`config.mk`:
```
export PLATFORM = asap7
export DESIGN_NAME = memory_arbiter
export DESIGN_NICKNAME = d
export VERILOG_FILES = /design/src/rtl/memarb_pkg.sv /design/src/rtl/memarb_watchdog.sv /design/src/rtl/memory_arbiter.sv
export SDC_FILE = /design/constraint.sdc
export NUM_CORES = 1
export LEC_CHECK = 0
export BUFFER_PORTS_ARGS = -buffer_cell BUFx3_ASAP7_75t_R
export CORE_ASPECT_RATIO = 0.7
export CORE_MARGIN = 1
export CORE_UTILIZATION = 55
export CORNER = WC
export DETAILED_ROUTE_END_ITERATION = 7
export PLACE_DENSITY = 0.89
export SETUP_SLACK_MARGIN = 40.0
export SYNTH_ARGS = -nofsm -noshare
export SYNTH_HDL_FRONTEND = slang
export SYNTH_SLANG_ARGS = --single-unit
```
`constraint.sdc`:
```
# times in ps, capacitances in fF
create_clock -name CLK -period 679 [get_ports CLK]
set_input_delay 135.8 -clock CLK [delete_from_list [all_inputs] [get_ports CLK]]
set_output_delay 135.8 -clock CLK [all_outputs]
set_load 10 [all_outputs]
```
`src/rtl/memarb_pkg.sv`:
```
// memarb_pkg: shared types for the memory arbiter.
//   ramstate_t  - RAM status encoding presented on the ramstate input
//   arb_state_t - arbiter FSM states
//   addr_t/word_t - default-width address and word types
package memarb_pkg;

  localparam int unsigned ADDR_W_DEF = 32;
  localparam int unsigned DATA_W_DEF = 32;

  typedef enum logic [1:0] {
    FREE   = 2'd0,
    BUSY   = 2'd1,
    ACCESS = 2'd2,
    ERROR  = 2'd3
  } ramstate_t;

  typedef enum logic [1:0] {
    IDLE = 2'd0,
    DACC = 2'd1,
    IACC = 2'd2,
    DONE = 2'd3
  } arb_state_t;

  typedef logic [ADDR_W_DEF-1:0] addr_t;
  typedef logic [DATA_W_DEF-1:0] word_t;

endpackage

```
`src/rtl/memarb_watchdog.sv`:
```
// memarb_watchdog: access timeout counter for the memory arbiter.
//   CLK     - system clock
//   RST     - synchronous active-high reset
//   start   - access state is being entered this cycle (clears the count)
//   active  - FSM is in an access state this cycle (count advances)
//   expired - this is the TIMEOUT_CYCLES-th access cycle
// Only built when MEMARB_TIMEOUT_EN is defined.
module memarb_watchdog #(
  parameter int unsigned TIMEOUT_CYCLES = 64
) (
  input  logic CLK,
  input  logic RST,
  input  logic start,
  input  logic active,
  output logic expired
);

  localparam int unsigned CW = $clog2(TIMEOUT_CYCLES + 1);

  logic [CW-1:0] cnt_q;

  always_ff @(posedge CLK) begin
    if (RST) begin
      cnt_q <= '0;
    end else if (start) begin
      cnt_q <= '0;
    end else if (active && (cnt_q != CW'(TIMEOUT_CYCLES))) begin
      cnt_q <= cnt_q + 1'b1;
    end
  end

  // The count holds the number of access cycles already completed, so the
  // final permitted cycle is the one where it equals TIMEOUT_CYCLES-1.
  assign expired = active && (cnt_q >= CW'(TIMEOUT_CYCLES - 1));

endmodule

```
`src/rtl/memory_arbiter.sv`:
```
// memory_arbiter: serialises instruction fetches and data accesses onto a
// single RAM port. Data requests win over fetches. Each access ends with a
// one-cycle DONE state carrying the ihit/dhit pulse and load data.
//   CLK, RST                         - clock, synchronous active-high reset
//   iREN, iaddr                      - fetch request
//   dREN, dWEN, daddr, dstore        - data request (dWEN wins over dREN)
//   ihit, iload / dhit, dload        - completion pulses and load data
//   ramREN, ramWEN, ramaddr, ramstore, ramload, ramstate - RAM port
//   memerr                           - access ended in ERROR or timed out
// Optional: define MEMARB_TIMEOUT_EN to enable the access watchdog.
module memory_arbiter
  import memarb_pkg::*;
#(
  parameter int unsigned ADDR_W         = 32,
  parameter int unsigned DATA_W         = 32,
  parameter int unsigned TIMEOUT_CYCLES = 64
) (
  input  logic              CLK,
  input  logic              RST,
  input  logic              iREN,
  input  logic [ADDR_W-1:0] iaddr,
  input  logic              dREN,
  input  logic              dWEN,
  input  logic [ADDR_W-1:0] daddr,
  input  logic [DATA_W-1:0] dstore,
  output logic              ihit,
  output logic              dhit,
  output logic [DATA_W-1:0] iload,
  output logic [DATA_W-1:0] dload,
  output logic              ramREN,
  output logic              ramWEN,
  output logic [ADDR_W-1:0] ramaddr,
  output logic [DATA_W-1:0] ramstore,
  input  logic [DATA_W-1:0] ramload,
  input  logic [1:0]        ramstate,
  output logic              memerr
);

  arb_state_t  state;
  ramstate_t   rs;
  logic        is_write;
  logic        timeout;
  logic        finish;
  logic [DATA_W-1:0] load_val;

  assign rs = ramstate_t'(ramstate);

`ifdef MEMARB_TIMEOUT_EN
  logic wd_start;
  logic wd_active;

  assign wd_start  = (state == IDLE) && (dREN || dWEN || iREN);
  assign wd_active = (state == DACC) || (state == IACC);

  memarb_watchdog #(
    .TIMEOUT_CYCLES(TIMEOUT_CYCLES)
  ) u_watchdog (
    .CLK    (CLK),
    .RST    (RST),
    .start  (wd_start),
    .active (wd_active),
    .expired(timeout)
  );
`else
  assign timeout = 1'b0;
`endif

  assign finish   = (rs == ACCESS) || (rs == ERROR) || timeout;
  // A completed access returns RAM data; an error or timeout returns 0.
  assign load_val = (rs == ACCESS) ? ramload : '0;

  always_ff @(posedge CLK) begin
    if (RST) begin
      state    <= IDLE;
      is_write <= 1'b0;
      ramREN   <= 1'b0;
      ramWEN   <= 1'b0;
      ramaddr  <= '0;
      ramstore <= '0;
      ihit     <= 1'b0;
      dhit     <= 1'b0;
      memerr   <= 1'b0;
      iload    <= '0;
      dload    <= '0;
    end else begin
      unique case (state)
        IDLE: begin
          ihit   <= 1'b0;
          dhit   <= 1'b0;
          memerr <= 1'b0;
          if (dREN || dWEN) begin
            state    <= DACC;
            is_write <= dWEN;
            ramaddr  <= daddr;
            ramstore <= dstore;
            ramWEN   <= dWEN;
            ramREN   <= ~dWEN;
          end else if (iREN) begin
            state    <= IACC;
            is_write <= 1'b0;
            ramaddr  <= iaddr;
            ramstore <= '0;
            ramREN   <= 1'b1;
            ramWEN   <= 1'b0;
          end
        end
        DACC, IACC: begin
          if (finish) begin
            state    <= DONE;
            ramREN   <= 1'b0;
            ramWEN   <= 1'b0;
            ramaddr  <= '0;
            ramstore <= '0;
            memerr   <= (rs != ACCESS);
            if (state == DACC) begin
              dhit  <= 1'b1;
              dload <= is_write ? '0 : load_val;
            end else begin
              ihit  <= 1'b1;
              iload <= load_val;
            end
          end
        end
        DONE: begin
          // Request unit drops its strobes on the edge that enters DONE, so
          // going straight back to IDLE cannot re-issue the same access.
          state  <= IDLE;
          ihit   <= 1'b0;
          dhit   <= 1'b0;
          memerr <= 1'b0;
        end
        default: state <= IDLE;
      endcase
    end
  end

endmodule

```
==> flow_summary.yaml, run 1 <==
outcome:
  outcome: "complete, no violations"
timing:
  finalSetupViolations: 0
  fin_tns_setup_ps: 0
  period_needed_ps: 506.2
  skew_ps: 6.865
  slew_viol_final: 0
  post-route-period-util_pct: 74.56
  finalHoldViolCount: 0
  rsz0062_at_grt: "false"
  tightest_slew_ps: 269.0
  maxSlewHeadroom_pct: 15.92
  max_freq_ghz: 1.975
detailed_routing:
  wl_per_cell_um: 2.145
  dr.pass1.iters: 4
  antenna_left: 0
  drt_iter0_markers: 155
  via_per_inst: 7.295
  routed_wl_mm: 2.323
  drc: 0
  vias: 7901
critical_path:
  timing.rr.end: "ramaddr[24]"
  critical_path_class: "flip-flop to flip-flop"
  endpoint: "ramaddr[24]"
  worstSetupEndpointType: "flip-flop"
  start_kind: "flip-flop"
  r2r_slack_ps: 173
  rr_startpoint: "state[0]"
  worst_ep_required_time_ps: 793
  cp.arrival_ps: 620
  cp_max_fo: 32
  critPathLaunch: "state[0]"
  rr_worst_depth: 4
grt:
  first_global_vias: 7332
  grt_max_degree: 103
  grt_pass1_wl_mm: 3.632
  grt-ovfl-total: 0
  grt.total_usage_pct: 12.04
synthesis:
  seq_area_frac_synth_pct: 41.42
  synth_top_area_share_pct: 41.42
  synth_area_leaders: "DFFHQNx1, AO21x1, OA21x2"
  synth_seq_cells: 136
  syn_area_per_cell_um2: 0.1198
  syn_inst: 799
  ys_types: 24
  yosysWarnings: 1
  netlist_area_um2: 95.75
  synth_nets: 934
  yosysTopAreaCell: "DFFHQNx1"
clock_tree:
  cts-resized-gates: 0
  path_clk_slew_ps: 25
  clk_latency_ps: 122
  numCtsBuffers: 17
  cts_sinks: 136
  cts_max_level: 4
  tritoncts: "done"
  cts_max_path_buffers: 2
  holdBufCountCts: 0
  cts_setup_buffers: 0
  root_buffer: "BUFx4"
layout:
  layout_commonest_cell: "BUFx3"
  final_cells: 1083
  diodes: 0
  fin_area_um2: 120.1
  fillers: 857
  final_cell_mix: "BUFx3, INVx1, DFFHQNx1"
  fin_nets: 1125
  area_growth_pct: 25.48
  final_layout_size_suffix_gt1_share_pct: 45.86
  postLayoutCoreUtil_pct: 70.79
die:
  boundaryPins: 268
  core-area_um2: 169.7
  die-area_um2: 231.7
  die_w_um: 17.77
  num_rows: 40
  die_h_um: 13.04
  start_util_pct: 56.42
placement:
  dp_hpwl_mm: 1.619
  dpl_cell_area_um2: 113.7
  post-place-cells: 1051
  numPortBuffers: 267
  gp_congestion: 0.5518
pwr:
  leakagePower_nw: 1817
  power.density_mw_per_mm2: 4542
  power.total_mw: 0.5457
  vdd.ir_drop.worst_v: 0.002544
run:
  drv_cap: 0
worst_hold_path:
  hold_path_class: "primary input to flip-flop"
==> worst max-delay path, stage by stage, from the launching register on <==
cell      delay (ps)
DFFHQNx1         148
XOR2x2            90
NOR2x1           100
OA211x2          115
AO21x1            37
==> synthesized netlist by cell type <==
cell type,number
BUFx6f,2
AOI21x1,2
AND4x1,32
DFFHQNx1,136
BUFx2,73
BUFx3,30
XOR2x2,1
BUFx4f,2
OA211x2,32
AO21x1,99
INVx1,136
AND2x2,37
INVx2,2
AND5x1,32
OR2x2,1
BUFx12f,2
NOR2x2,1
AND3x1,4
NOR2x1,68
OA21x2,70
AO32x1,33
NAND2x1,1
OA31x2,1
OR3x1,2
==> metrics by stage <==
step / setup slack, ps / hold slack [ps]
2_1_floorplan: 252.6 / 93.55
3_3_place_gp: 145.7 / 96.58
5_1_grt: 158.8 / 32.74
6_report: 172.8 / 40.03
4_1_cts: 183.2 / 36.36
3_5_place_dp: 137.8 / 96.20
==> registers in the layout (all words and copies together) (netlist names) <==
| register | cells |
|---|---|
| dhit | 1 |
| dload | 32 |
| ihit | 1 |
| iload | 32 |
| is_write | 1 |
| memerr | 1 |
| ramREN | 1 |
| ramWEN | 1 |
| ramaddr | 32 |
| ramstore | 32 |
| state | 2 |
==> kinds of logic (layout without fill, tap and decap cells) <==
| logic type | Yosys count | in the layout | synth area share, % |
|---|---|---|---|
| buffers and inverters | 247 | 451 | 15.73 |
| and+or+nand+nor | 178 | 178 | 17.79 |
| DFF | 136 | 136 | 41.42 |
| AOI/OAI and AO/OA | 237 | 237 | 24.90 |
| xor gates and xnor gates | 1 | 1 | 0.1675 |
==> how the worst min path moves through the flow <==
stage | from | to | slack (ps) | cells after the start
after CTS | dstore[30] | ramstore[30] | 36 | 2
after global placement | ramWEN | ramWEN | 97 | 2
after floorplan | ramWEN | ramWEN | 94 | 2
final | dstore[30] | ramstore[30] | 40 | 2
after global routing | dstore[30] | ramstore[30] | 33 | 2
after detailed placement | ramWEN | ramWEN | 96 | 2
==> layer usage <==
| metal | vias up | global-route usage [%] | wire, µm |
|---|---|---|---|
| M7 | - | 0 | 0 |
| M6 | 0 | 0 | 0 |
| M5 | 2 | 4.527 | 140 |
| M4 | 165 | 6.513 | 387 |
| M3 | 694 | 20.18 | 947 |
| M2 | 3995 | 28.50 | 848 |
| M1 | 3045 | - | - |
==> power breakdown <==
group	total (mW)	switching (mW)	internal [mW]
registers	0.210	0.00694	0.202
clock network	0.214	0.0852	0.129
logic	0.121	0.0741	0.0460
==> cell type report <==
type	instances	area, µm²	share of cell area (%)
tap	80	2.333	1.942
multi-input combinational	416	41.03	34.15
sequential	136	39.67	33.02
timing repair buffer	281	24.54	20.42
clock inverter	11	1.589	1.323
clock buffer	21	4.884	4.066
inverter	138	6.094	5.073
No activity file was read; power rests on OpenSTA's default activity.
==> run 2: changes to the inputs <==
- CORE_UTILIZATION: 55 -> 51
- PLACE_DENSITY: 0.89 -> 0.84
- clock period: 679 -> 475 ps (I/O delays scaled with it)
==> run 2 against run 1 <==
Effect of this change: setup slack worse by 120 ps; cell count is 4.3% higher; critical path depth is 1 higher; critical endpoint is now ramaddr[22]; global-route usage is 0.17 points lower; first-iteration DRC count is 44% higher; clock skew is 0.48 ps higher.
==> flow_summary.yaml, run 2 (synthesized netlist as in run 1, its figures left out) <==
timing:
  slew_viol_final: 0
  rsz0062_at_grt: "false"
  maxSlewHeadroom_pct: 29.16
  max_freq_ghz: 2.367
  tightest_slew_ps: 226.7
  fin_tns_setup_ps: 0
  post-route-period-util_pct: 88.93
  fin_ws_ps: 52.58
  skew_ps: 7.346
  finalHoldViolCount: 0
  finalSetupViolations: 0
  period_needed_ps: 422.4
  hold_ws_ps: 23.76
critical_path:
  rr_startpoint: "state[1]"
  cp_max_fo: 32
  rr_worst_depth: 5
  worst_ep_required_time_ps: 589
  cp.arrival_ps: 536
  timing.rr.end: "ramaddr[22]"
  start_kind: "flip-flop"
  critical_path_class: "flip-flop to flip-flop"
  worstSetupEndpointType: "flip-flop"
  r2r_slack_ps: 53
clock_tree:
  root_buffer: "BUFx4"
  path_clk_slew_ps: 25
  numCtsBuffers: 17
  cts_sinks: 136
  cts_max_path_buffers: 2
  clk_latency_ps: 122
  tritoncts: "done"
  cts_max_level: 4
die:
  die_h_um: 13.46
  die-area_um2: 247.4
  die_w_um: 18.38
  start_util_pct: 51.77
  core-area_um2: 184.9
  num_rows: 42
  boundaryPins: 268
placement:
  dpl_cell_area_um2: 114.8
  place_ws_ps: 30.62
  dp_hpwl_mm: 1.688
  numPortBuffers: 267
  gp_congestion: 0.5619
pwr:
  power.density_mw_per_mm2: 6432
  leakagePower_nw: 1880
  power.total_mw: 0.8029
  vdd.ir_drop.worst_v: 0.005021
layout:
  layout_commonest_cell: "BUFx3"
  final_layout_size_suffix_gt1_share_pct: 48.18
  fillers: 925
  diodes: 0
  multiInputGateArea_um2: 41.03
  final_cell_mix: "BUFx3, INVx1, DFFHQNx1"
  seqCellArea_um2: 39.69
  area_growth_pct: 30.38
  fin_nets: 1168
  fin_area_um2: 124.8
grt:
  grt_pass1_wl_mm: 3.807
  grt-ovfl-total: 0
  grt_max_degree: 102
  grt.total_usage_pct: 11.87
  first_global_vias: 7427
detailed_routing:
  vias: 8019
  wl_m3_mm: 1.016
  wl_per_cell_um: 2.177
  drc: 0
  routed_wl_mm: 2.460
  drt_iter0_markers: 223
  m2_length_um: 922
  via_per_inst: 7.096
  antenna_left: 0
  wl_m4_um: 391
  dr.pass1.iters: 4
worst_hold_path:
  hold_end: "ramREN"
  hold_depth: 3
  hold_path_class: "primary input to flip-flop"
  hold_start: "RST"
outcome:
  outcome: "complete, no violations"
run:
  drv_cap: 0
[run 2: changes by cell type in the layout (fill, tap and decap cells not counted), moves of 2 or more]
cell,change
BUFx2,+35
BUFx3,+3
BUFx5,+2
BUFx6f,+2
CKINVDCx5p33,+3
CKINVDCx8,+2
INVx3,-2
[run 2: stage by stage]
step / util [%] / cells
finish: 67.50 / 1130
global route: 67.50 / 1130
CTS: 67.46 / 1129
detailed placement: 62.08 / 1065
global placement: 62.08 / 1065
floorplan: - / 799
[run 2: critical path, cell delays in order, from the launching register on]
cell	delay, ps
DFFHQNx1	115
XOR2x2	76
NOR2x1	19
BUFx2	68
OA211x2	89
AO21x1	35
[run 2: cell type report]
| class | count | area share [%] |
|---|---|---|
| Clock inverter | 11 | 1.986 |
| Inverter | 138 | 4.882 |
| Clock buffer | 21 | 4.100 |
| Multi-Input combinational cell | 416 | 32.87 |
| Sequential cell | 136 | 31.79 |
| Tap cell | 84 | 1.962 |
| Timing Repair Buffer | 324 | 22.41 |
[run 2: routing by layer]
metal  track usage, %  part of all wire (%)  vias up
M1                  -                     -     3131
M2              27.56                    37     4021
M3              20.25                    41      713
M4              6.747                    16      154
M5              4.114                   5.3        0
M6                  0                     0        0
M7                  0                     0        -
[run 2: power by group]
group / total (mW) / leakage (nW) / switching [mW] / internal, mW
registers: 0.299 / 356 / 0.00936 / 0.289
clock network: 0.323 / 132 / 0.127 / 0.196
logic: 0.181 / 1390 / 0.109 / 0.0704
[run 2: worst max-delay path by stage]
stage           startpoint            to  slack, ps  cells after the start
5_1_grt           state[1]   ramaddr[28]         44                      5
3_5_place_dp   ramstate[1]   ramaddr[12]         31                      6
2_1_floorplan  ramstate[1]  ramstore[10]         89                      8
3_3_place_gp   ramstate[1]    ramaddr[4]         30                      6
4_1_cts           state[0]    ramaddr[4]         42                      5
6_report          state[1]   ramaddr[22]         53                      5
[run 2: repair_timing]
item / in CTS / in global routing
endpoints found under the setup margin: 9 / 57
resized for setup: 1 / 1
pin swaps: 0 / 0
endpoints found under the hold margin: 32 / 0
hold buffers: 32 / 0
setup buffers: 0 / 1
==> run 3: changes to the inputs <==
- BUFFER_PORTS_ARGS: -buffer_cell BUFx3_ASAP7_75t_R -> default
- CORE_UTILIZATION: 51 -> 60
- DONT_BUFFER_PORTS: default -> 1
- PLACE_DENSITY: 0.84 -> 0.8
==> run 3 against run 2 <==
Effect of this change: combinational power fell by 21%; worst hold slack got worse by 15 ps; wire length fell by 5.1%; total power fell by 8.2%; largest power group is now registers; core utilization fell by 0.44 points; maximum frequency rose by 1.6%.
==> flow_summary.yaml, run 3 (synthesized netlist as in run 1, its figures left out) <==
clock_tree:
  cts_sinks: 136
  clk_latency_ps: 121
  tritoncts: "done"
  path_clk_slew_ps: 23
  cts_setup_buffers: 0
  root_buffer: "BUFx4"
  numCtsBuffers: 17
  cts_max_path_buffers: 2
  cts_max_level: 4
timing:
  slew_viol_final: 0
  maxSlewHeadroom_pct: 21.82
  rsz0062_at_grt: "false"
  period_needed_ps: 416.0
  finalSetupViolations: 0
  fin_tns_setup_ps: 0
  post-route-period-util_pct: 87.57
  tightest_slew_ps: 250.2
  skew_ps: 7.649
  finalHoldViolCount: 0
  max_freq_ghz: 2.404
critical_path:
  timing.rr.end: "iload[4]"
  rr_startpoint: "state[1]"
  critPathLaunch: "state[1]"
  r2r_slack_ps: 59
  cp_max_fo: 33
  cp.arrival_ps: 515
  endpoint: "iload[4]"
  start_kind: "flip-flop"
  worst_ep_required_time_ps: 574
  worstSetupEndpointType: "flip-flop"
  critical_path_class: "flip-flop to flip-flop"
  rr_worst_depth: 5
grt:
  use_m3_pct: 20.02
  grt_max_degree: 103
  first_global_vias: 6436
  grt_pass1_wl_mm: 3.251
  grt-ovfl-total: 0
  top_usage_layer: "M2"
  grt.total_usage_pct: 11.68
  grtUsagem2_pct: 25.57
  use_m4_pct: 7.530
die:
  num_rows: 38
  boundaryPins: 268
  start_util_pct: 61.94
  die-area_um2: 214.9
  core-area_um2: 154.6
  die_w_um: 17.10
  die_h_um: 12.57
detailed_routing:
  antenna_left: 0
  wl_per_cell_um: 2.566
  dr.pass1.iters: 4
  routed_wl_mm: 2.335
  via_per_inst: 8.199
  drt_iter0_markers: 224
  drc: 0
  vias: 7461
layout:
  final_cell_mix: "INVx1, DFFHQNx1, BUFx2"
  final_layout_size_suffix_gt1_share_pct: 35.13
  diodes: 0
  fin_nets: 956
  fin_area_um2: 103.7
  layout_commonest_cell: "INVx1"
  area_growth_pct: 8.269
worst_hold_path:
  hold_path_class: "primary input to flip-flop"
placement:
  numPortBuffers: 0
  dpl_cell_area_um2: 90.34
  gp_congestion: 0.5806
  dp_hpwl_mm: 1.452
pwr:
  power.density_mw_per_mm2: 7107
  leakagePower_nw: 1335
  vdd.ir_drop.worst_v: 0.003344
outcome:
  outcome: "complete, no violations"
run:
  drv_cap: 0
==> run 3: cell count changes in the layout (fill, tap and decap cells not counted), moves of 2 or more <==
cell / delta
BUFx10: +3
BUFx3: -270
INVx6: -2
BUFx2: +60
BUFx24: -2
BUFx5: -2
CKINVDCx5p33: -2
CKINVDCx8: -2
INVx5: +3
INVx3: +2
==> run 3: critical path, cell delays in order, from the launching register on <==
cell and delay (ps):
DFFHQNx1 113, INVx2 24, BUFx2 105, AND5x1 88, AO21x1 29, AND2x2 31
==> run 3: final cells by class <==
class	count	area, µm²
Inverter	138	6.094
Sequential cell	136	39.69
Clock inverter	9	1.064
Tap cell	76	2.216
Clock buffer	23	4.972
Fill cell	743	50.91
Multi-Input combinational cell	416	41.09
Timing Repair Buffer	112	8.544
==> run 3: worst min path at each step <==
| stage | slack [ps] | endpoint | startpoint | cells after the start |
|---|---|---|---|---|
| 2_1_floorplan | 94 | ramWEN | ramWEN | 2 |
| 3_3_place_gp | 92 | ramWEN | RST | 1 |
| 3_5_place_dp | 92 | ramWEN | RST | 1 |
| 4_1_cts | 0.06 | ramstore[11] | dstore[11] | 2 |
| 5_1_grt | 2 | dload[15] | ramload[15] | 2 |
| 6_report | 9 | dload[15] | ramload[15] | 2 |
==> run 3: timing repair <==
| action | 4_1_cts | 5_1_grt |
|---|---|---|
| setup endpoints to repair | 32 | 10 |
| hold buffers | 38 | 60 |
| endpoints found under the hold margin | 67 | 60 |
==> run 3: where the power goes <==
group | leakage, nW | switching (mW) | internal, mW
combinational | 861 | 0.0991 | 0.0426
sequential | 356 | 0.00954 | 0.290
clock | 118 | 0.114 | 0.181
total | 1330 | 0.222 | 0.513
==> run 3: routing by layer <==
metal	wire length [µm]	part of all wire (%)	up-vias
M1	-	-	2707
M2	750	32	3787
M3	998	43	782
M4	430	18	181
M5	152	6.5	2
M6	1	0.043	2
M7	1	0.043	-
==> run 3: through the flow <==
step | power [mW] | setup slack, ps | utilization, % | hold WS [ps] | instances
final | 0.7367 | 59.04 | 67.06 | 8.560 | 910
after global routing | 0.7520 | 52.67 | 67.06 | 1.608 | 910
after CTS | 0.7296 | 47.70 | 64.22 | 0.05579 | 850
after detailed placement | 0.4361 | 39.02 | 58.44 | 92.33 | 780
after global placement | 0.4346 | 51.49 | 58.44 | 92.43 | 780
after floorplan | 0.4448 | 89.41 | - | 93.55 | 799
